**config.mk**
```make
export PLATFORM = ihp-sg13g2
export DESIGN_NAME = shift_ser_ctrl
export DESIGN_NICKNAME = d
export VERILOG_FILES = /design/src/rtl/shift_ser_ctrl.sv
export SDC_FILE = /design/constraint.sdc
export NUM_CORES = 1
export LEC_CHECK = 0
export ABC_AREA = 1
export CAP_MARGIN = 30
export CORE_AREA = 17 17 80 83
export CTS_BUF_LIST = sg13g2_buf_8
export CTS_CLUSTER_SIZE = 6
export DETAILED_ROUTE_END_ITERATION = 10
export DIE_AREA = 0 0 97 100
export DONT_BUFFER_PORTS = 1
export RECOVER_POWER = 100
export SLEW_MARGIN = 10
export SYNTH_ARGS = -nofsm -noshare
export SYNTH_HDL_FRONTEND = slang
export SYNTH_SLANG_ARGS = --single-unit
```
**constraint.sdc**
```tcl
create_clock -name clk -period 2.7 [get_ports clk]
set_input_delay 0.135 -clock clk [delete_from_list [all_inputs] [get_ports clk]]
set_output_delay 0.135 -clock clk [all_outputs]
set_load 0.02 [all_outputs]
```
**src/rtl/shift_ser_ctrl.sv**
```systemverilog
// Byte serializer controller: loads a byte into an external load/shift-right register,
// then issues one logical right shift per accepted output bit, presenting the register's
// LSB on a valid/ready bit stream.
module shift_ser_ctrl #(
    parameter int unsigned W        = 8,
    parameter logic [2:0]  CMD_LOAD = 3'b001,
    parameter logic [2:0]  CMD_SHR  = 3'b010,
    parameter logic [2:0]  CMD_NOP  = 3'b000
) (
    input  logic         clk,
    input  logic         rst,
    // byte request
    input  logic         req_valid,
    output logic         req_ready,
    input  logic [W-1:0] req_data,
    input  logic [3:0]   req_len,
    input  logic         abort,
    // shift register control
    output logic         sr_en,
    output logic [2:0]   sr_ctrl,
    output logic [W-1:0] sr_din,
    input  logic [W-1:0] sr_dout,
    // serial bit stream
    output logic         bit_valid,
    input  logic         bit_ready,
    output logic         bit_data,
    output logic         bit_last,
    // status
    output logic         busy,
    output logic         frame_done
);

    typedef enum logic [1:0] {StIdle, StLoad, StEmit} state_e;

    state_e       state_q, state_d;
    logic [W-1:0] data_q, data_d;
    logic [3:0]   len_q, len_d;
    logic [3:0]   cnt_q, cnt_d;
    logic         done_d;
    logic [3:0]   len_norm;

    // Only the LSB of the register is observed; the rest is wired in for completeness.
    logic sr_dout_unused;
    assign sr_dout_unused = ^sr_dout[W-1:1];

    // Lengths outside 1..8 mean a full byte.
    assign len_norm = ((req_len == 4'd0) || (req_len > 4'd8)) ? 4'd8 : req_len;

    assign sr_din = data_q;
    assign busy   = (state_q != StIdle);

    // Next-state and output decode; abort overrides every transition.
    always_comb begin
        state_d   = state_q;
        data_d    = data_q;
        len_d     = len_q;
        cnt_d     = cnt_q;
        done_d    = 1'b0;
        req_ready = 1'b0;
        sr_en     = 1'b0;
        sr_ctrl   = CMD_NOP;
        bit_valid = 1'b0;
        bit_data  = 1'b0;
        bit_last  = 1'b0;

        unique case (state_q)
            StIdle: begin
                // No request may be taken while an abort is being applied.
                req_ready = !abort;
                if (req_valid && req_ready) begin
                    data_d  = req_data;
                    len_d   = len_norm;
                    cnt_d   = 4'd0;
                    state_d = StLoad;
                end
            end
            StLoad: begin
                sr_en   = !abort;
                sr_ctrl = sr_en ? CMD_LOAD : CMD_NOP;
                state_d = StEmit;
            end
            StEmit: begin
                bit_valid = !abort;
                bit_data  = sr_dout[0];
                bit_last  = (cnt_q == (len_q - 4'd1));
                // Shift only when the sink takes the bit, so a stall keeps bit_data stable.
                sr_en     = bit_ready && !abort;
                sr_ctrl   = sr_en ? CMD_SHR : CMD_NOP;
                if (bit_valid && bit_ready) begin
                    if (bit_last) begin
                        state_d = StIdle;
                        done_d  = 1'b1;
                    end else begin
                        cnt_d = cnt_q + 4'd1;
                    end
                end
            end
            default: state_d = StIdle;
        endcase

        if (abort) begin
            state_d = StIdle;
            cnt_d   = 4'd0;
            done_d  = 1'b0;
        end
    end

    // State and frame registers.
    always_ff @(posedge clk or posedge rst) begin
        if (rst) begin
            state_q    <= StIdle;
            data_q     <= '0;
            len_q      <= 4'd8;
            cnt_q      <= 4'd0;
            frame_done <= 1'b0;
        end else begin
            state_q    <= state_d;
            data_q     <= data_d;
            len_q      <= len_d;
            cnt_q      <= cnt_d;
            frame_done <= done_d;
        end
    end

endmodule

```
**ihp-sg13g2_excerpts/config.mk**
```make
# From ihp-sg13g2/config.mk (excerpt)
# A value set with ?= is a default, which the design's own settings replace.
export DONT_USE_CELLS += \
sg13g2_lgcp_1 \
sg13g2_sighold \
sg13g2_slgcp_1 \
sg13g2_dfrbp_2
export CORE_MARGIN ?= 17.5
export PLACE_DENSITY ?= 0.65
export MIN_ROUTING_LAYER    ?= Metal2
export MAX_ROUTING_LAYER    ?= Metal5
```
**ihp-sg13g2_excerpts/tech.lef**
```lef
# From ihp-sg13g2/lef/sg13g2_tech.lef (excerpt)
LAYER Metal1
  TYPE ROUTING ;
  DIRECTION HORIZONTAL ;
  PITCH 0.42 ;
  WIDTH 0.16 ;
END Metal1
LAYER Metal2
  TYPE ROUTING ;
  DIRECTION VERTICAL ;
  PITCH 0.48 ;
  WIDTH 0.20 ;
END Metal2
LAYER Metal3
  TYPE ROUTING ;
  DIRECTION HORIZONTAL ;
  PITCH 0.42 ;
  WIDTH 0.20 ;
END Metal3
LAYER Metal4
  TYPE ROUTING ;
  DIRECTION VERTICAL ;
  PITCH 0.48 ;
  WIDTH 0.20 ;
END Metal4
LAYER Metal5
  TYPE ROUTING ;
  DIRECTION HORIZONTAL ;
  PITCH 0.42 ;
  WIDTH 0.20 ;
END Metal5
# From ihp-sg13g2/lef/sg13g2_stdcell.lef (excerpt)
SITE CoreSite
  CLASS CORE ;
  SIZE 0.48 BY 3.78 ;
END CoreSite
```
**ihp-sg13g2_excerpts/setRC.tcl**
```tcl
# From ihp-sg13g2/setRC.tcl (excerpt)
# Resistance in kohm and capacitance in pF, per um of wire. Final timing uses extracted values instead.
set_layer_rc -layer Metal2 -resistance 2.53519E-03 -capacitance 1.69121E-04
set_layer_rc -layer Metal3 -resistance 1.54329E-03 -capacitance 1.82832E-04
set_layer_rc -layer Metal4 -resistance 6.31424E-04 -capacitance 1.66454E-04
set_layer_rc -layer Metal5 -resistance 6.84051E-04 -capacitance 8.57431E-05
set_wire_rc -signal -resistance 2.07259E-03 -capacitance 1.73072E-04
set_wire_rc -clock -resistance 2.48603E-03 -capacitance 1.44812E-04
```
**ihp-sg13g2_excerpts/cells.lib**
```liberty
/* Parts of the Liberty data used for synthesis and timing (excerpt, values as in the source).
   Cells: for some kinds of gate, the type with the most instances after synthesis of run 1. It also
   covers part of the worst setup path after layout of run 1. Delay tables are given for some arcs
   of that path. Everything else is left out. */
/* ihp-sg13g2/lib/sg13g2_stdcell_typ_1p20V_25C.lib */
library (sg13g2_stdcell_typ_1p20V_25C) {
  delay_model : table_lookup;
  capacitive_load_unit (1,pf);
  leakage_power_unit : "1pW";
  time_unit : "1ns";
  voltage_unit : "1V";
  nom_temperature : 25;
  nom_voltage : 1.2;
  operating_conditions (sg13g2_stdcell_typ_1p20V_25C) {
    process : 1;
    temperature : 25;
    voltage : 1.2;
  }
  lu_table_template (TIMING_DELAY_7x7ds1) {
    variable_1 : input_net_transition;
    variable_2 : total_output_net_capacitance;
  }
  cell (sg13g2_buf_1) {
    area : 7.2576;
    pin (X) {
      direction : "output";
      function : "A";
      timing () {
        related_pin : "A";
        timing_sense : positive_unate;
        timing_type : combinational;
        cell_fall (TIMING_DELAY_7x7ds1) {
          index_1 ("0.0186, 0.0966, 0.174, 0.3294, 0.6408, 1.263, 2.5074");
          index_2 ("0.001, 0.0234, 0.039, 0.0648, 0.108, 0.18, 0.3");
          values ( \
            "0.0526983, 0.107891, 0.142774, 0.200168, 0.296146, 0.455843, 0.722237", \
            "0.0854813, 0.142136, 0.177085, 0.234525, 0.330515, 0.491617, 0.756459", \
            "0.105421, 0.163464, 0.198522, 0.256115, 0.352066, 0.511884, 0.778005", \
            "0.132725, 0.194589, 0.229552, 0.287209, 0.383192, 0.54323, 0.809102", \
            "0.16867, 0.237272, 0.27227, 0.32979, 0.425438, 0.585066, 0.851331", \
            "0.212305, 0.292907, 0.329177, 0.387075, 0.482603, 0.641712, 0.908017", \
            "0.262584, 0.362418, 0.402889, 0.463657, 0.559591, 0.719389, 0.985341" \
          );
        }
      }
    }
    pin (A) {
      direction : "input";
      capacitance : 0.00226339;
    }
  }
  cell (sg13g2_dfrbpq_1) {
    area : 48.9888;
    cell_leakage_power : 510.516;
    pin (Q) {
      direction : "output";
      function : "IQ";
    }
    pin (CLK) {
      direction : "input";
      capacitance : 0.00276968;
    }
    pin (D) {
      direction : "input";
      capacitance : 0.00141962;
    }
    pin (RESET_B) {
      direction : "input";
      capacitance : 0.00508666;
    }
    ff (IQ,IQN) {
      clear : "RESET_B'";
      clocked_on : "CLK";
      next_state : "D";
    }
  }
  cell (sg13g2_inv_1) {
    area : 5.4432;
    cell_leakage_power : 63.0032;
    pin (Y) {
      direction : "output";
      function : "!(A)";
    }
    pin (A) {
      direction : "input";
      capacitance : 0.00286745;
    }
  }
  cell (sg13g2_nand2_1) {
    area : 7.2576;
    cell_leakage_power : 81.2456;
    pin (Y) {
      direction : "output";
      function : "!(A*B)";
      timing () {
        related_pin : "A";
        timing_sense : negative_unate;
        timing_type : combinational;
        cell_fall (TIMING_DELAY_7x7ds1) {
          index_1 ("0.0186, 0.0966, 0.174, 0.3294, 0.6408, 1.263, 2.5074");
          index_2 ("0.001, 0.0234, 0.039, 0.0648, 0.108, 0.18, 0.3");
          values ( \
            "0.0301493, 0.124142, 0.187883, 0.29313, 0.469409, 0.762919, 1.25192", \
            "0.0529312, 0.165599, 0.230177, 0.335584, 0.511926, 0.805905, 1.2946", \
            "0.0657727, 0.201198, 0.27019, 0.377409, 0.55381, 0.84744, 1.33675", \
            "0.083334, 0.257155, 0.338092, 0.455491, 0.636576, 0.930417, 1.41947", \
            "0.108238, 0.339725, 0.442995, 0.58445, 0.789091, 1.09727, 1.58804", \
            "0.142924, 0.458353, 0.594399, 0.778627, 1.03151, 1.38982, 1.91688", \
            "0.191579, 0.617376, 0.80621, 1.05328, 1.38733, 1.84044, 2.47157" \
          );
        }
      }
    }
    pin (A) {
      direction : "input";
      capacitance : 0.00288593;
    }
    pin (B) {
      direction : "input";
      capacitance : 0.00297812;
    }
  }
  cell (sg13g2_nor2_1) {
    area : 7.2576;
    cell_leakage_power : 82.9235;
    pin (Y) {
      direction : "output";
      function : "!(A+B)";
    }
    pin (A) {
      direction : "input";
      capacitance : 0.00304068;
    }
    pin (B) {
      direction : "input";
      capacitance : 0.00291906;
    }
  }
}
```
Use of the excerpt's cells after synthesis of run 1
{ "synth_cells_by_type": {"columns": ["cell", "n", "area_um2"], "rows": [
  ["dfrbpq_1", 19, 930.8],
  ["nand2_1", 17, 123.4],
  ["inv_1", 16, 87.1],
  ["nor2_1", 9, 65.3],
  ["buf_1", 1, 7.3],
  ["types not in the excerpt (16)", 55, 615.0],
  ["total", 117, 1828.8]
]} }

Slew, load and delay along the final worst setup path of run 1
Loads are pin plus wire capacitance. Wire resistance can move a delay away from a plain table lookup.
{ "layout_launch": {"path_type": "flip-flop to flip-flop", "launch_clk_at_ns": 0.1352} }
{ "layout_arcs": {"columns": ["cell", "arc", "edges", "input_wire_delay_ns", "in_slew_ns", "fanout", "output_load_pF", "arc_delay_ns"], "rows": [
  ["dfrbpq_1", "CLK -> Q", "rise -> fall", 0.0000, 0.0235, 2, 0.0092, 0.1767],
  ["inv_1", "A -> Y", "fall -> rise", 0.0000, 0.0369, 3, 0.0141, 0.0660],
  ["nand2_1", "A -> Y", "rise -> fall", 0.0001, 0.0662, 2, 0.0262, 0.1609],
  ["nor2_1", "B -> Y", "fall -> rise", 0.0001, 0.1575, 3, 0.0319, 0.2788],
  ["nand2_1", "A -> Y", "rise -> fall", 0.0002, 0.2791, 5, 0.0247, 0.2453],
  ["buf_1", "A -> X", "fall -> fall", 0.0007, 0.1903, 8, 0.0533, 0.2329],
  ["mux2_1", "S -> X", "fall -> rise", 0.0014, 0.1702, 1, 0.0024, 0.1727]
]} }
{ "layout_path_end": {"arrival_time_ns": 1.4711, "required_ns": 2.7195, "setup_slack_ns": 1.2485} }

==> results.cfg, run 1 <==
[layout]
antennaDiodeCount = 0
drive_gt1_share_pct = 8.87
nFillCells = 235
layout.nets = 150
syn2layout_area_growth_pct = 6.05

[clocking]
cts-resized-gates = 0
clk_pin_slew_ps = 30
cts_tree = done
cts_made_buffers = 5
cts_setup_buffers = 0
cts.hold.buffers_added = 0
cts_max_level = 2
clock_latency_ps = 140
cts.sinks = 19
root_buffer = buf_8
clock_path_buffers = 2

[power]
p_per_area_mw_per_mm2 = 389
peakVddDrop_mv = 1.65
p_leak_nw = 120
total_power_uw = 754

[sta]
fin_skew_ps = 2.67
final-hold-violation-count = 0
fmax_mhz = 689
tightest_slew_ps = 355
fin_setup_tns_ps = 0
setup_violations = 0
fin_crit_ps = 1450
finalCritPeriodShare_pct = 53.8
rsz0062_at_grt = false
drv_fanout = 0
timing.slew.headroom_pct = 85.9
report.final.slew_viol_count = 0

[yosys]
ys_ff_latch = 19
ys_seq_area_share_pct = 50.9
avgSynthCellArea_um2 = 15.6
synth_top_area_share_pct = 50.9
netlist_instances = 117
synthesis.nets = 142
ys_types = 21
synth_area_leaders = dfrbpq_1 51%, mux2_1 7.9%, nand2_1 6.7%
yosysTopAreaCell = dfrbpq_1
yosysWarningCount = 1
synthesis.area_mm2 = 0.00183

[worst_setup_path]
crit_type = reg -> reg
r2r-start = state_q[1]$_DFFE_PP0P_
crit_fanout = 8
arrival_ps = 1470
required_ps = 2720
critPathLaunch = state_q[1]$_DFFE_PP0P_
worstSetupStartpointType = register
cp-end-kind = register

[routing]
drt_wl_total_um = 2990
routed_via_density = 5.92
drt_pass1_iterations = 4
wl_per_cell_um = 24.1
postRouteAntennaNets = 0
drc = 0
vias = 734
first_iter_violations = 65

[min_path]
min_path_type = in -> reg
hp-start = req_len[1]

[global_routing]
grt_use_total_pct = 4.81
grt_start_max_net_pins = 9
antenna_found_initial = 0
gr-total-overflow = 0
grt_pass1_wl_um = 4860
grt_pass1_vias = 744

[die]
initial_core_util_pct = 48.5
die_w_um = 97
die_h_um = 100
ioPinCount = 43
die_area_mm2 = 0.00970
core_mm2 = 0.00377
rows = 16
nWellTaps = 0

[placement]
gp_congestion = 0.487
portBuffers = 0
place_hpwl_um = 2440

[flow_run]
maxCapViolations = 0

[outcome]
outcome = completed
==> worst max-delay path, stage by stage (launching register included) <==
cell	delay, ps
dfrbpq_1	180
inv_1	70
nand2_1	160
nor2_1	280
nand2_1	250
buf_1	230
mux2_1	170
==> worst paths after layout <==
check	endpoint	slack (ps)	depth (start not counted)
setup / recovery	sr_din[3]$_DFFE_PP0P_	1250	6
hold / removal	len_q[1]$_DFFE_PP0P_	100	2
max in group asynchronous	sr_din[1]$_DFFE_PP0P_	2150	2
setup reg to reg	sr_din[3]$_DFFE_PP0P_	1250	6
hold reg to reg	cnt_q[0]$_DFFE_PP0P_	330	2
min in group asynchronous	len_q[3]$_DFFE_PP1P_	270	1
==> flip-flops by register name (all words and copies together), names as in the netlist <==
signal	count
sr_din	8
cnt_q	4
len_q	4
state_q	2
frame_done	1
==> synth_stat cells <==
library cell and n:
and2_1 1, a22oi_1 2, buf_2 1, nand3_1 8, inv_2 2, o21ai_1 7
nor3_1 4, nor2_1 9, nand2_2 6, inv_4 1, tielo 1, buf_1 1
nand2_1 17, xnor2_1 3, xor2_1 2, nor2_2 3, inv_1 16, a21oi_1 4
dfrbpq_1 19, mux2_1 8, nor2b_1 2
==> cell families (layout without fill, tap and decap cells) <==
group	Yosys count	count (layout)	synth area share [%]
simple gates	50	50	23.1
compound gates	13	13	6.64
xor+xnor	5	5	3.97
buf+inv	21	28	7.04
other cells	1	1	0.397
flops	19	19	50.9
mux	8	8	7.94
==> stage by stage <==
stage          util [%]  hold WS, ps  cell area, um2  setup slack (ps)  cells
2_1_floorplan         -          238            1830              1680    117
6_report           51.4          103            1940              1250    124
4_1_cts            51.9         97.2            1960              1380    124
3_5_place_dp       48.6          245            1830              1380    118
3_3_place_gp       48.6          241            1830              1410    118
5_1_grt            51.4          101            1940              1120    124
==> layout by cell type, fill, tap and decap left out, drive strengths merged <==
cell	Yosys	routed
a22oi	2	2
buf	2	8
nor2b	2	2
o21ai	7	7
inv	19	20
xnor2	3	3
and2	1	1
nand2	23	23
a21oi	4	4
xor2	2	2
dfrbpq	19	19
nor2	12	12
nand3	8	8
nor3	4	4
tielo	1	1
mux2	8	8
==> power breakdown <==
| part | switching (mW) | total [mW] | internal (mW) |
|---|---|---|---|
| registers | 0.0367 | 0.467 | 0.430 |
| logic | 0.0435 | 0.0797 | 0.0361 |
| clock network | 0.0703 | 0.208 | 0.137 |
| total | 0.151 | 0.754 | 0.603 |
==> per-layer routing <==
metal / global-route usage [%] / vias up / routed length (um)
Metal2: 12.0 / 320 / 1430
Metal3: 7.86 / 14 / 1510
Metal5: 0 / - / 0
Metal1: - / 400 / -
Metal4: 0 / 0 / 47
==> area by class of cell <==
cell class / count / area, um2 / share of cell area (%)
tie: 1 / 7.26 / 0.374
multi-input combinational: 76 / 748 / 38.5
timing repair buffer: 3 / 21.8 / 1.12
inverter: 19 / 109 / 5.61
sequential: 19 / 931 / 48.0
clock inverter: 1 / 5.44 / 0.281
clock buffer: 5 / 118 / 6.08
(Power assumes the default switching activity.)
==> run 2: changes to the inputs <==
==> constraint.sdc (replaced) <==
create_clock -name clk -period 1.5 [get_ports clk]
set_input_delay 0.075 -clock clk [delete_from_list [all_inputs] [get_ports clk]]
set_output_delay 0.075 -clock clk [all_outputs]
set_load 0.02 [all_outputs]
==> run 2 against run 1 <==
  * Clock power up 79%
  * Via count decreased by 2.2%
  * Largest cell class unchanged
  * Count of clock-buffer cells in the layout is the same
  * Combinational power up 86%
  * Global-route usage up 0.18 points
  * Core utilization rose by 0.29 points
  * Non-clock buffer count grew 1
  * Critical path type unchanged
  * Routed wire length is 2.3% higher
  * Highest routed layer unchanged
  * Critical endpoint is now state_q[1]$_DFFE_PP0P_
  * Sequential share of layout area fell by 0.27 points
  * Largest power group unchanged
==> results.cfg, run 2 (synthesized netlist as in run 1, its figures left out) <==
[sta]
fin_crit_ps = 1230
tightest_slew_ps = 350
rsz0062_at_grt = false
fin_setup_tns_ps = 0
report.final.slew_viol_count = 0
setup_violations = 0
fin_skew_ps = 1.41
fmax_mhz = 813
finalCritPeriodShare_pct = 82.0
drv_fanout = 0
final-hold-violation-count = 0
timing.slew.headroom_pct = 86.1
hold_slack_ps = 46.5

[die]
die_h_um = 100
nWellTaps = 0
ioPinCount = 43
core_mm2 = 0.00377
initial_core_util_pct = 48.5
die_area_mm2 = 0.00970
die_w_um = 97
rows = 16

[worst_setup_path]
required_ps = 1510
crit_top_cell = inv_1
crit_chain = inv_1 -> nand2_1 -> nor2_1 -> buf_1 -> a22oi_1 -> inv_1 -> a21oi_1 -> o21ai_1
arrival_ps = 1240
critical-path-slowest-cell = a22oi_1
crit_fanout = 6
crit_path_max_incr_delay_ps = 220
worstSetupStartpointType = register
crit_type = reg -> reg
cp-end-kind = register

[layout]
layout.nets = 151
drive_gt1_share_pct = 9.60
largest_reg_flops = 8
antennaDiodeCount = 0
syn2layout_area_growth_pct = 6.65
instances_no_fill = 125
final_cell_mix = 19 x inv_1, 19 x dfrbpq_1, 18 x nand2_1, 11 x nor2_1

[placement]
gp_congestion = 0.489
place_hpwl_um = 2510
portBuffers = 0
placed_cells = 119

[power]
p_leak_nw = 124
p_per_area_mw_per_mm2 = 697
peakVddDrop_mv = 8.12

[global_routing]
grt_pass1_wl_um = 4970
antenna_found_initial = 0
grt_pass1_vias = 749
grt_start_max_net_pins = 9
grt_use_total_pct = 4.99
gr-total-overflow = 0

[clocking]
clock_latency_ps = 140
cts_max_level = 2
cts-resized-gates = 0
root_buffer = buf_8
clock_path_buffers = 2
clk_pin_slew_ps = 30
cts.hold.buffers_added = 0
cts.sinks = 19
cts_tree = done
cts_setup_buffers = 0
cts_made_buffers = 5

[routing]
drc = 0
postRouteAntennaNets = 0
first_iter_violations = 60
drt_wl_total_um = 3060
drt_pass1_iterations = 4
vias = 718
wl_per_cell_um = 24.4
routed_via_density = 5.74

[flow_run]
maxCapViolations = 0

[min_path]
min_path_type = in -> reg

[outcome]
outcome = completed
[run 2: layout make-up]
type                            count  area, um2
Tie cell                            1       7.26
Sequential cell                    19        931
Timing Repair Buffer                4       29.0
Clock inverter                      1       5.44
Fill cell                         213       1820
Clock buffer                        5        118
Multi-Input combinational cell     76        751
Inverter                           19        109
[run 2: power by group]
| part | switching [mW] | internal, mW | total, mW |
|---|---|---|---|
| Clock | 0.125 | 0.247 | 0.372 |
| Combinational | 0.0820 | 0.0663 | 0.148 |
| Sequential | 0.0648 | 0.774 | 0.839 |
[run 2: path summary, 6_finish.rpt]
kind / start / endpoint / slack [ps] / cells past startpoint
max: state_q[1]$_DFFE_PP0P_ / state_q[1]$_DFFE_PP0P_ / 270 / 8
min: req_len[1] / len_q[1]$_DFFE_PP0P_ / 50 / 2
max reg2reg: state_q[1]$_DFFE_PP0P_ / state_q[1]$_DFFE_PP0P_ / 270 / 8
min reg2reg: cnt_q[2]$_DFFE_PP0P_ / cnt_q[2]$_DFFE_PP0P_ / 330 / 2
max in group asynchronous: rst / sr_din[1]$_DFFE_PP0P_ / 1000 / 2
min in group asynchronous: rst / len_q[0]$_DFFE_PP0P_ / 220 / 1
[run 2: critical path: cells and delay by family (launching register included)]
family | cells | cell delay (ps)
AO/OA/AOI/OAI | 3 | 350
buffers and inverters | 3 | 300
flip-flops | 1 | 170
AND/OR/NAND/NOR | 2 | 280
[run 2: per-stage QoR]
stage	util [%]	power, mW	setup WS [ps]	instance area (um2)
2_1_floorplan	-	0.961	485	1830
3_3_place_gp	48.8	0.992	361	1840
3_5_place_dp	48.8	0.998	325	1840
4_1_cts	52.1	1.37	308	1970
5_1_grt	51.7	1.42	137	1950
6_report	51.7	1.36	270	1950
[run 2: routing by layer]
layer   track usage [%]  vias up  wire length (um)
Metal1                -      403                 -
Metal2             12.1      305              1410
Metal3             8.36       10              1600
Metal4                0        0                48
Metal5                0        -                 0
==> run 3: changes to the inputs <==
--- a/config.mk
+++ b/config.mk
@@ -13,6 +13,7 @@
 export DETAILED_ROUTE_END_ITERATION = 10
 export DIE_AREA = 0 0 97 100
 export DONT_BUFFER_PORTS = 1
+export PLACE_DENSITY = 0.66
 export RECOVER_POWER = 100
 export SLEW_MARGIN = 10
 export SYNTH_ARGS = -nofsm -noshare
==> constraint.sdc (replaced) <==
create_clock -name clk -period 1.1 [get_ports clk]
set_input_delay 0.055 -clock clk [delete_from_list [all_inputs] [get_ports clk]]
set_output_delay 0.055 -clock clk [all_outputs]
set_load 0.02 [all_outputs]
==> run 3 against run 2 <==
  * The flow now finishes with violations (negative setup slack)
  * Critical path depth rose by 3
  * Clock skew is essentially flat
  * Die area is the same
  * Combinational power rose by 49%
  * Non-clock buffer count grew 11
  * Cell area increased by 6.3%
  * First-iteration DRC count is 48% lower
  * Register-to-register slack lost 280 ps
  * Clock power grew 38%
  * Power up 38%
  * Setup slack lost 280 ps
  * Critical endpoint is now cnt_q[1]$_DFFE_PP0P_
==> results.cfg, run 3 (synthesized netlist as in run 1, its figures left out) <==
[outcome]
outcome = finished with violations
violations = negative setup slack

[sta]
drv_fanout = 0
timing.slew.headroom_pct = 89.6
final-hold-violation-count = 0
fin_skew_ps = 1.60
fin_ws_ps = -8.09
fmax_mhz = 902
fin_crit_ps = 1110
setup_violations = 1
tightest_slew_ps = 260
fin_setup_tns_ps = -8.09
rsz0062_at_grt = true
finalCritPeriodShare_pct = 101
report.final.slew_viol_count = 0

[min_path]
min_path_type = in -> reg

[die]
ioPinCount = 43
die_h_um = 100
initial_core_util_pct = 48.5
core_mm2 = 0.00377
die_area_mm2 = 0.00970
rows = 16
nWellTaps = 0
die_w_um = 97

[worst_setup_path]
required_ps = 1120
crit_type = reg -> reg
crit_fanout = 6
worstSetupStartpointType = register
arrival_ps = 1130
cp-end-kind = register

[layout]
layout.nets = 162
nFillCells = 224
antennaDiodeCount = 0
largest_reg_flops = 8
final_common_cell = inv_1
drive_gt1_share_pct = 20.6
final_cell_mix = 17 x inv_1, 15 x dfrbpq_1, 15 x buf_1, 12 x nand2_2, 11 x nand2_1
instances_no_fill = 136
syn2layout_area_growth_pct = 13.4

[global_routing]
metal2_usage_pct = 13.2
grt_util_metal3_pct = 7.56
top_usage_layer = Metal2
antenna_found_initial = 0
grtUsagemetal4_pct = 0.320
grt_pass1_vias = 781
grt_pass1_wl_um = 4900
gr-total-overflow = 0
grt_start_max_net_pins = 9
grt_use_total_pct = 5.04

[power]
p_leak_nw = 115
peakVddDrop_mv = 8.36
p_per_area_mw_per_mm2 = 907

[clocking]
cts_tree = done
clock_path_buffers = 2
clock_latency_ps = 140
cts.sinks = 19
cts_max_level = 2
clk_pin_slew_ps = 30
root_buffer = buf_8
cts_made_buffers = 5

[routing]
postRouteAntennaNets = 0
drt_pass1_iterations = 4
first_iter_violations = 31
routed_via_density = 5.75
wl_metal2_um = 1840
route.metal4.wl_um = 116
vias = 782
drt_wl_total_um = 3320
wl_per_cell_um = 24.4
drc = 0
metal3_length_um = 1360

[placement]
gp_congestion = 0.497
place_hpwl_um = 2600
portBuffers = 0
placed_cells = 126

[flow_run]
maxCapViolations = 0
[run 3: where the power goes]
group,switching (mW),internal (mW)
sequential,0.0891,1.06
clock,0.175,0.337
combinational,0.121,0.100
total,0.385,1.50
[run 3: final timing paths]
check	startpoint	to	slack (ps)	cells after the start
max	len_q[1]$_DFFE_PP0P_	cnt_q[1]$_DFFE_PP0P_	-8	11
min in group asynchronous	rst	sr_din[1]$_DFFE_PP0P_	120	1
min	req_len[1]	len_q[1]$_DFFE_PP0P_	20	2
max in group asynchronous	rst	sr_din[5]$_DFFE_PP0P_	690	2
max reg2reg	len_q[1]$_DFFE_PP0P_	cnt_q[1]$_DFFE_PP0P_	-8	11
min reg2reg	state_q[1]$_DFFE_PP0P_	state_q[1]$_DFFE_PP0P_	320	2
[run 3: critical path, stage by stage (launching register included)]
cell,delay (ps)
dfrbpq_2,210
nor2_2,90
nand2_2,70
nand2_2,50
nand2_2,50
nor2_2,60
nand3_1,100
nand2_1,60
nand2_2,90
nand2_2,90
nand2_1,80
nand2_1,40
[run 3: metrics by stage]
| stage | power, mW | utilization, % | hold WS, ps | worst slack, ps | instance area, um2 |
|---|---|---|---|---|---|
| 2_1_floorplan | 1.31 | - | 154 | 84.5 | 1830 |
| 3_3_place_gp | 1.36 | 50.2 | 161 | 35.6 | 1890 |
| 3_5_place_dp | 1.37 | 50.2 | 163 | -6.27 | 1890 |
| 4_1_cts | 1.90 | 53.6 | 10.4 | 15.5 | 2020 |
| 5_1_grt | 1.97 | 55.0 | 14.5 | -98.3 | 2070 |
| 6_report | 1.88 | 55.0 | 18.3 | -8.09 | 2070 |
[run 3: final cells by class]
class,instances,area [um2],area share [%]
Multi-Input combinational cell,76,787,38.0
Tie cell,1,7.26,0.350
Timing Repair Buffer,15,109,5.25
Sequential cell,19,938,45.2
Clock inverter,1,5.44,0.262
Clock buffer,5,118,5.69
Inverter,19,109,5.25
[run 3: repair_timing]
| item | in CTS | in global routing |
|---|---|---|
| hold buffers | 0 | 0 |
| setup endpoints to repair | 4 | 5 |
| pin swaps | 0 | 5 |
| hold endpoints to repair | 0 | 0 |
| resized for setup | 2 | 9 |
| setup buffers | 0 | 4 |
[run 3: layer usage]
metal | vias to the layer above | part of all wire (%)
Metal1 | 425 | -
Metal2 | 339 | 56
Metal3 | 18 | 41
Metal4 | 0 | 3.5
Metal5 | - | 0
